[config.mk]
export PLATFORM = ihp-sg13g2
export DESIGN_NAME = ov7670_frame_capture
export DESIGN_NICKNAME = d
export VERILOG_FILES = /design/src/rtl/ov7670_frame_capture.sv
export SDC_FILE = /design/constraint.sdc
export NUM_CORES = 1
export LEC_CHECK = 0
export BUFFER_PORTS_ARGS = -buffer_cell sg13g2_buf_4
export CAP_MARGIN = 25
export CORE_UTILIZATION = 53
export CTS_BUF_LIST = sg13g2_buf_8 sg13g2_buf_16
export DETAILED_ROUTE_END_ITERATION = 7
export PLACE_DENSITY = 0.77
export SKIP_LAST_GASP = 1
export SLEW_MARGIN = 20
export SYNTH_ARGS = -nofsm -noshare
export SYNTH_HDL_FRONTEND = slang
export SYNTH_SLANG_ARGS = --single-unit
[constraint.sdc]
create_clock -name CLK -period 2.9 [get_ports CLK]
set_input_delay 0 -clock CLK [delete_from_list [all_inputs] [get_ports CLK]]
set_output_delay 0 -clock CLK [all_outputs]
set_load 0.05 [all_outputs]
[src/rtl/ov7670_frame_capture.sv]
// OV7670 byte-stream to RGB332 frame-buffer writer: assembles two-byte pixels, clips them to the
// stored frame, drives the RAM write port and keeps frame count plus sticky error status.
module ov7670_frame_capture #(
    parameter int SCREEN_WIDTH  = 176,
    parameter int SCREEN_HEIGHT = 144,
    parameter int ADDR_W        = 15,
    parameter int FCNT_W        = 8
) (
    input  logic              CLK,
    input  logic              RESET_N,
    input  logic              EN,
    input  logic [1:0]        MODE,
    input  logic              VSYNC,
    input  logic              HREF,
    input  logic [7:0]        DATA,
    input  logic              CLEAR,
    output logic [7:0]        PIXEL_OUT,
    output logic [ADDR_W-1:0] W_ADDR,
    output logic              W_EN,
    output logic              FRAME_DONE,
    output logic [FCNT_W-1:0] FRAME_COUNT,
    output logic [2:0]        STATUS
);

    localparam int X_W = $clog2(SCREEN_WIDTH + 1);
    localparam int Y_W = $clog2(SCREEN_HEIGHT + 1);

    localparam logic [X_W-1:0] X_MAX  = X_W'(SCREEN_WIDTH);
    localparam logic [Y_W-1:0] Y_MAX  = Y_W'(SCREEN_HEIGHT);
    localparam logic [X_W-1:0] BAR1_X = X_W'(SCREEN_WIDTH / 3);
    localparam logic [X_W-1:0] BAR2_X = X_W'((2 * SCREEN_WIDTH) / 3);

    localparam logic [1:0] WAIT_VS = 2'd0;
    localparam logic [1:0] WAIT_FS = 2'd1;
    localparam logic [1:0] CAPTURE = 2'd2;

    localparam logic PHASE_HI = 1'b0;
    localparam logic PHASE_LO = 1'b1;

    logic [1:0]        state_reg,     state_next;
    logic [1:0]        mode_reg,      mode_next;
    logic [X_W-1:0]    x_reg,         x_next;
    logic [Y_W-1:0]    y_reg,         y_next;
    logic              phase_reg,     phase_next;
    logic [6:0]        hi_reg,        hi_next;
    logic              href_prev_reg, href_prev_next;
    logic [7:0]        pixel_reg,     pixel_next;
    logic [ADDR_W-1:0] addr_reg,      addr_next;
    logic              wen_reg,       wen_next;
    logic              done_reg,      done_next;
    logic [FCNT_W-1:0] fcount_reg,    fcount_next;
    logic [2:0]        status_reg,    status_next;

    logic [2:0]        set_bits;
    logic [7:0]        pix_conv;
    logic [ADDR_W-1:0] addr_calc;

    // hi_reg keeps only HI bits used by some format: {HI[7:5], HI[3:0]}
    always_comb begin
        case (mode_reg)
            2'd1:    pix_conv = {hi_reg[3:1], DATA[7:5], DATA[3:2]};
            2'd2: begin
                if (x_reg < BAR1_X)      pix_conv = 8'hE0;
                else if (x_reg < BAR2_X) pix_conv = 8'h1C;
                else                     pix_conv = 8'h03;
            end
            default: pix_conv = {hi_reg[6:4], hi_reg[2:0], DATA[4:3]};
        endcase
    end

    assign addr_calc = ADDR_W'(x_reg) + ADDR_W'(y_reg) * ADDR_W'(SCREEN_WIDTH);

    always_comb begin
        state_next     = state_reg;
        mode_next      = mode_reg;
        x_next         = x_reg;
        y_next         = y_reg;
        phase_next     = phase_reg;
        hi_next        = hi_reg;
        href_prev_next = href_prev_reg;
        pixel_next     = pixel_reg;
        addr_next      = addr_reg;
        wen_next       = 1'b0;
        done_next      = 1'b0;
        fcount_next    = fcount_reg;
        set_bits       = 3'b000;

        case (state_reg)
            WAIT_VS: begin
                if (VSYNC) state_next = WAIT_FS;
            end
            WAIT_FS: begin
                if (!VSYNC) begin
                    if (EN) begin
                        state_next     = CAPTURE;
                        mode_next      = MODE;
                        x_next         = '0;
                        y_next         = '0;
                        phase_next     = PHASE_HI;
                        href_prev_next = 1'b0;
                    end else begin
                        state_next = WAIT_VS;
                    end
                end
            end
            CAPTURE: begin
                if (VSYNC) begin
                    // VSYNC wins over HREF: close the frame, ignore any line data
                    state_next     = WAIT_FS;
                    phase_next     = PHASE_HI;
                    href_prev_next = 1'b0;
                    if (y_reg == Y_MAX) begin
                        done_next   = 1'b1;
                        fcount_next = fcount_reg + FCNT_W'(1);
                    end else begin
                        set_bits[2] = 1'b1;
                    end
                end else begin
                    href_prev_next = HREF;
                    if (HREF) begin
                        if (phase_reg == PHASE_HI) begin
                            hi_next    = {DATA[7:5], DATA[3:0]};
                            phase_next = PHASE_LO;
                        end else begin
                            phase_next = PHASE_HI;
                            if (x_reg < X_MAX && y_reg < Y_MAX) begin
                                pixel_next = pix_conv;
                                addr_next  = addr_calc;
                                wen_next   = 1'b1;
                            end else begin
                                set_bits[1] = 1'b1;
                            end
                            if (x_reg < X_MAX) x_next = x_reg + X_W'(1);
                        end
                    end else if (href_prev_reg) begin
                        x_next     = '0;
                        phase_next = PHASE_HI;
                        if (y_reg < Y_MAX) y_next = y_reg + Y_W'(1);
                        if (phase_reg == PHASE_LO) set_bits[0] = 1'b1;
                    end
                end
            end
            default: state_next = WAIT_VS;
        endcase

        // A set event coinciding with CLEAR survives the clear
        status_next = (CLEAR ? 3'b000 : status_reg) | set_bits;
    end

    always_ff @(posedge CLK or negedge RESET_N) begin
        if (!RESET_N) begin
            state_reg     <= WAIT_VS;
            mode_reg      <= 2'd0;
            x_reg         <= '0;
            y_reg         <= '0;
            phase_reg     <= PHASE_HI;
            hi_reg        <= '0;
            href_prev_reg <= 1'b0;
            pixel_reg     <= '0;
            addr_reg      <= '0;
            wen_reg       <= 1'b0;
            done_reg      <= 1'b0;
            fcount_reg    <= '0;
            status_reg    <= '0;
        end else begin
            state_reg     <= state_next;
            mode_reg      <= mode_next;
            x_reg         <= x_next;
            y_reg         <= y_next;
            phase_reg     <= phase_next;
            hi_reg        <= hi_next;
            href_prev_reg <= href_prev_next;
            pixel_reg     <= pixel_next;
            addr_reg      <= addr_next;
            wen_reg       <= wen_next;
            done_reg      <= done_next;
            fcount_reg    <= fcount_next;
            status_reg    <= status_next;
        end
    end

    assign PIXEL_OUT   = pixel_reg;
    assign W_ADDR      = addr_reg;
    assign W_EN        = wen_reg;
    assign FRAME_DONE  = done_reg;
    assign FRAME_COUNT = fcount_reg;
    assign STATUS      = status_reg;

endmodule

==> summary.md, run 1 <==
| Metric | Value |
|---|---|
| Dominant cells by area after synthesis | `dfrbpq_1, o21ai_1, xnor2_1, mux2_1, nand2_1` |
| Die area | `0.0236 sq mm` |
| Final Max Tran Viols | `0` |
| WP data required | `~3.1 ns` |
| Die height | `154 um` |
| DR iter-0 viols | `266` |
| Synth Register Bits | `65` |
| Crit path largest cell delay | `roughly 0.30 ns` |
| CP Launch Type | `register` |
| Place WS | `between 0.7 and 0.8 ns` |
| Final period utilization | `between 70 and 80%` |
| Synth-to-Final Area Change | `23.6%` |
| DPL Wire Length | `9.99 mm` |
| Via count | `3817` |
| CP max stage cell | `xor2_1` |
| Post-DRT Antenna Nets | `0` |
| Worst-Margin Slew | `0.390 ns` |
| Share of cells above drive strength 1 | `11.3%` |
| Max reg flops | `15` |
| I/O Pins | `52` |
| Worst setup skew after layout | `between 0.009 and 0.01 ns` |
| PnR Total Power | `2.67 mW` |
| Crit path max fanout | `7` |
| Drt first pass iters | `4` |
| Cell row count | `31` |
| Unrepaired setup endpoints after global routing | `false` |
| HP Class | `input port to register` |
| Ys flop type | `dfrbpq_1` |
| Vias in the first global route | `3798` |
| CTS Buffer Depth | `2` |
| Cell Chain, Critical Path | `buf_1 > buf_1 > and2_1 > xor2_1 > xor2_1 > a221oi_1 > a22oi_1 > xnor2_1 > nand3_1 > or3_1 > nand4_1` |
| Yosys top cell area share | `between 40 and 50%` |
| Initial Util | `54.0%` |
| Die W | `154 um` |
| Failing checks | `fanout limit` |
| Synth top cells by count | `o21ai_1, dfrbpq_1, nand2_1, buf_1` |
| Most common cell in the netlist | `o21ai_1` |
| Max-fanout violation count | `1` |
| Post-CTS resize count | `0` |
| Final setup fails | `0` |
| H-tree depth | `4` |
| Largest net degree at the start of global routing | `17` |
| Metal4 WL | `591 um` |
| Wire length on Metal2 | `between 7 and 8 mm` |
| TritonCTS clock tree | `built` |
| Ant. Diodes | `0` |
| Syn_nets | `521` |
| GRT overflow | `0` |
| Fmax | `0.468 GHz` |
| Post-synthesis sequential area ratio | `42.7%` |
| Worst skew pair latency | `0.29 ns` |
| Total GRT Usage | `8.42%` |
| Total of max-cap violations | `0` |
| Setup TNS | `0 ns` |
| Nets | `605` |
| Synthesis warning total | `1` |
| CP Class | `register to register` |
| Synth cell types | `26` |
| Metal3 WL | `5.97 mm` |
| CP endpoint kind | `register` |
| Clock sink count | `between 60 and 70` |
| Postcts setup bufs | `0` |
| Clk pin slew, worst setup/hold paths | `0.03 ns` |
| Worst vdd ir | `0.00361 V` |
| Final Wtd Congestion | `around 0.48` |
| Mapped Area | `0.00747 sq mm` |
| Initial antenna violation count | `0` |
| Num CTS Buffers | `17` |
| Count of final hold-check violations | `0` |
| Power density cells | `just under 300 mW/mm^2` |
| # DRC | `0` |
| Arr. time, crit path | `2.31 ns` |
| Slew margin rel. | `between 80% and 90%` |
| Outcome | `complete, but fails checks` |
| Leakage | `358 nW` |
| Clk root buf | `buf_8` |
| Placeable Area | `between 0.01 and 0.015 sq mm` |
| Final setup margin | `0.764 ns` |
| Syn_area_per_cell | `around 15 sq um` |
| Placed insts | `555` |
| Cell Count, Final, Fillers Out | `around 600` |
| Port Buf Inserts | `between 50 and 60` |
| First-pass GRT wire length | `about 23 mm` |
| Synthesized instance count | `505` |
| Leading area contributor after synthesis | `dfrbpq_1` |
| Vias per cell | `6.34` |
| Wirelength per Cell | `between 20 and 25 um` |
| Tmin final | `2.14 ns` |
| Num tapcells | `0` |
| Drt total wl | `14.0 mm` |
-- metrics by stage --
step                utilization [%]  hold WS (ns)  cell area, sq um
finish                         66.7        0.0509              9230
global route                   66.7        0.0466              9230
CTS                            66.7        0.0324              9230
detailed placement             58.9         0.165              8150
global placement               58.9         0.164              8150
floorplan                         -        0.0818              7470
-- critical path, delay by kind of cell (launching register included) --
| family | cells | cell delay, ns |
|---|---|---|
| XOR/XNOR | 3 | 0.62 |
| AO/OA/AOI/OAI | 2 | 0.30 |
| buffers and inverters | 2 | 0.33 |
| AND/OR/NAND/NOR | 4 | 0.57 |
| flip-flops | 1 | 0.21 |
-- layout make-up --
class                           count  area, sq um
Clock buffer                       17          749
Multi-Input combinational cell    373         3790
Clock inverter                     15         81.6
Fill cell                         666         4610
Timing Repair Buffer              111         1310
Sequential cell                    65         3180
Inverter                           21          114
-- cells by family after synthesis --
| kind of cell | share of synthesized area [%] |
|---|---|
| buf+inv | 6.63 |
| simple gates | 22.8 |
| compound gates | 14.9 |
| flops | 42.7 |
| xor+xnor | 7.58 |
| mux | 5.35 |
-- report_power, final --
part	total, mW	internal [mW]	switching, mW
Sequential	1.29	1.26	0.0228
Combinational	0.195	0.0908	0.104
Clock	1.19	0.840	0.347
Total	2.67	2.19	0.474
-- what timing repair did --
| action | 4_1_cts | 5_1_grt |
|---|---|---|
| hold buffers | 15 | 0 |
| hold endpoints to repair | 21 | 0 |
| endpoints found under the setup margin | 0 | 0 |
-- placed cells by master, fill, tap and decap left out --
cell type	Yosys	final
nor3_1	10	10
nand2b_1	18	18
xnor2_1	29	29
or3_1	4	4
and3_1	5	5
a221oi_1	5	5
nor2_1	30	30
buf_8	2	1
buf_4	0	51
mux2_1	22	22
dfrbpq_1	65	65
buf_16	0	16
nand2_1	52	52
nor4_1	5	5
or2_1	6	6
buf_1	36	45
dlygate4sd3_1	0	15
nor2b_1	16	16
and2_1	8	8
nand4_1	7	7
xor2_1	10	10
a21o_1	6	6
nand3b_1	6	6
a22oi_1	8	8
a21oi_1	30	30
inv_1	21	36
o21ai_1	67	67
nand3_1	29	29
-- per-layer routing --
layer	part of all wire [%]	global-route usage, %	vias to the layer above
Metal4	4.2	0.0778	2
Metal5	0.22	0	-
Metal3	43	12.6	108
Metal2	53	22.2	1754
Metal1	-	-	1953
-- worst paths after layout --
kind,to,slack [ns],cells after the start,from
setup / recovery,W_ADDR[13]$_DFFE_PN0P_,0.76,11,y_reg[4]$_DFFE_PN0P_
hold / removal,PIXEL_OUT[1]$_DFFE_PN0P_,0.05,4,DATA[4]
setup reg to reg,W_ADDR[13]$_DFFE_PN0P_,0.76,11,y_reg[4]$_DFFE_PN0P_
hold reg to reg,FRAME_COUNT[7]$_DFFE_PN0P_,0.28,1,FRAME_COUNT[7]$_DFFE_PN0P_
max in group asynchronous,PIXEL_OUT[6]$_DFFE_PN0P_,1.81,5,RESET_N
min in group asynchronous,FRAME_COUNT[3]$_DFFE_PN0P_,0.29,2,RESET_N
(Power assumes the default switching activity.)
==> run 2: changes to the inputs <==
Clock period 2.9 ns to 2 ns, I/O delays scaled along.
==> run 2 against run 1 <==
  * The flow still finishes with violations (fanout limit)
  * Worst hold slack improved by 0.0089 ns
  * Routed wire length shrank 0.84%
  * Power is 44% higher
  * Maximum frequency is 16% higher
  * Clock-buffer cell count stayed put
  * Utilization rose by 0.77 points
  * Global-route usage decreased by 0.10 points
  * Final cell count rose by 2.0%
  * First-iteration DRC count is 0.38% higher
  * Critical path type unchanged
  * Critical endpoint is now W_ADDR[14]$_DFFE_PN0P_
  * Largest cell class unchanged
  * Highest routed layer is now Metal4
==> summary.md, run 2 (synthesis results as in run 1) <==
| Metric | Value |
|---|---|
| Commonest non-fill, non-tap cell in the layout | `o21ai_1` |
| Clock power frac | `44.3%` |
| Count of final hold-check violations | `0` |
| Die area | `0.0236 sq mm` |
| Post-DRT Antenna Nets | `0` |
| Failing checks | `fanout limit` |
| Worst Hold Depth | `4` |
| Register area | `approximately 0.0032 sq mm` |
| WP data required | `about 2.2 ns` |
| Cell row count | `31` |
| CP Class | `register to register` |
| CTS Buffer Depth | `2` |
| Wirelength per Cell | `about 23 um` |
| Power density cells | `411 mW/mm^2` |
| Register share of total power | `between 40% and 50%` |
| Final period utilization | `92.2%` |
| First-pass GRT wire length | `between 20 and 25 mm` |
| Wire length on Metal2 | `roughly 7.4 mm` |
| Comb pwr share | `under 10%` |
| CP Launch Type | `register` |
| Clk root buf | `buf_8` |
| Switching share of power | `approximately 17%` |
| HP Class | `input port to register` |
| Share of cells above drive strength 1 | `12.4%` |
| Num tapcells | `0` |
| Hold Path End | `PIXEL_OUT[1]$_DFFE_PN0P_` |
| Metal3 WL | `5.97 mm` |
| Worst vdd ir | `0.00861 V` |
| Clk pin slew, worst setup/hold paths | `0.03 ns` |
| Max-fanout violation count | `1` |
| Commonest cells after routing, fill and taps aside | `o21ai_1, dfrbpq_1, nand2_1, buf_1, buf_4` |
| Final setup fails | `0` |
| Reg2reg start | `y_reg[5]$_DFFE_PN0P_` |
| Arr. time, crit path | `between 1.5 and 2 ns` |
| Total of max-cap violations | `0` |
| Final Max Tran Viols | `0` |
| Vias in the first global route | `between 3000 and 4000` |
| Ant. Diodes | `0` |
| # DRC | `0` |
| CP endpoint kind | `register` |
| Metal4 WL | `~550 um` |
| DPL Wire Length | `10.3 mm` |
| Max reg flops | `15` |
| Worst-Margin Slew | `0.379 ns` |
| Worst setup skew after layout | `0.00994 ns` |
| TritonCTS clock tree | `built` |
| Hold path startpoint | `DATA[4]` |
| Tmin final | `~1.8 ns` |
| Crit path max fanout | `8` |
| R2r endpoint | `W_ADDR[14]$_DFFE_PN0P_` |
| Worst skew pair latency | `0.29 ns` |
| Synth-to-Final Area Change | `25.0%` |
| Drt total wl | `13.9 mm` |
| Reg2Reg Setup Slack | `0.16 ns` |
| Initial Util | `a little over half` |
| Area occupied by multi-input gates | `roughly 0.0038 sq mm` |
| DR iter-0 viols | `267` |
| Vias per cell | `6.19` |
| Total GRT Usage | `8.32%` |
| Placeable Area | `0.0138 sq mm` |
| Num CTS Buffers | `17` |
| Utilization after layout | `67.5%` |
| Final Wtd Congestion | `approximately 0.49` |
| Highest routed metal layer | `Metal4` |
| H-tree depth | `4` |
| Slew margin rel. | `84.9%` |
| Layout fillers | `between 600 and 700` |
| GRT overflow | `0` |
| PnR Total Power | `3.83 mW` |
| Initial antenna violation count | `0` |
| Port Buf Inserts | `51` |
| Leakage | `roughly 350 nW` |
| P_sw | `0.657 mW` |
| Outcome | `complete, but fails checks` |
| Largest net degree at the start of global routing | `17` |
| Int Pwr | `3.18 mW` |
| Fmax | `0.542 GHz` |
| Worst Reg-to-Reg Cells | `10` |
| Via count | `3800` |
| Die height | `154 um` |
| Drt first pass iters | `4` |
| I/O Pins | `52` |
| Unrepaired setup endpoints after global routing | `false` |
| Nets | `617` |
| Die W | `154 um` |
| Clock sink count | `65` |
| Setup TNS | `0 ns` |
-- run 2: changes by cell type in the layout (fill, tap and decap cells not counted), sizes merged --
cell | previous run | this run
buf | 113 | 127
dlygate4sd3 | 15 | 13
-- run 2: final cells by class --
cell class | count | area share, %
multi-input cells | 373 | 40.7
inverters | 21 | 1.22
repair buffers | 123 | 15.1
clock buffers | 17 | 8.03
flip-flops and latches | 65 | 34.1
clock inverters | 15 | 0.875
-- run 2: worst max-delay path, cell delays in order, from the launching register on --
cell and delay, ns:
dfrbpq_1 0.28, xor2_1 0.20, xor2_1 0.19, xor2_1 0.21, buf_1 0.16, nand2_1 0.09, a21oi_1 0.17, nand3_1 0.11
and3_1 0.11, nor2b_1 0.07, a221oi_1 0.12
-- run 2: layer usage --
| layer | up-vias | track usage (%) |
|---|---|---|
| Metal5 | - | 0 |
| Metal3 | 101 | 12.2 |
| Metal4 | 0 | 0.156 |
| Metal1 | 1967 | - |
| Metal2 | 1732 | 22.2 |
-- run 2: worst max path at each step --
stage	endpoint	slack, ns	from	cells after the start
detailed placement	FRAME_COUNT[7]$_DFFE_PN0P_	0.17	y_reg[5]$_DFFE_PN0P_	9
global route	W_ADDR[13]$_DFFE_PN0P_	0.003	y_reg[5]$_DFFE_PN0P_	11
global placement	FRAME_COUNT[7]$_DFFE_PN0P_	0.23	y_reg[5]$_DFFE_PN0P_	9
CTS	FRAME_COUNT[7]$_DFFE_PN0P_	0.14	y_reg[5]$_DFFE_PN0P_	9
floorplan	W_ADDR[13]$_DFFE_PN0P_	0.35	y_reg[4]$_DFFE_PN0P_	11
finish	W_ADDR[14]$_DFFE_PN0P_	0.16	y_reg[5]$_DFFE_PN0P_	10
-- run 2: repair_timing --
action | in CTS | in global routing
setup endpoints to repair | 0 | 3
gates resized for setup | 0 | 1
endpoints found under the hold margin | 22 | 0
hold buffers | 13 | 0
setup buffers | 0 | 2
-- run 2: stage by stage --
stage | std cells | instance area, sq um | hold WS [ns] | worst slack (ns)
final | 614 | 9340 | 0.0598 | 0.156
after detailed placement | 567 | 8270 | 0.166 | 0.172
after global routing | 614 | 9340 | 0.0445 | 0.00309
after floorplan | 505 | 7470 | 0.0818 | 0.349
after global placement | 567 | 8270 | 0.164 | 0.232
after CTS | 612 | 9310 | 0.0367 | 0.144
-- run 2: power by group through the flow --
stage / Combinational (mW) / Sequential (mW) / Clock [mW]
3_3_place_gp: 0.246 / 1.88 / 0
5_1_grt: 0.299 / 1.87 / 1.78
4_1_cts: 0.271 / 1.86 / 1.72
3_5_place_dp: 0.253 / 1.88 / 0
2_1_floorplan: 0.147 / 1.89 / 0
6_report: 0.272 / 1.86 / 1.70
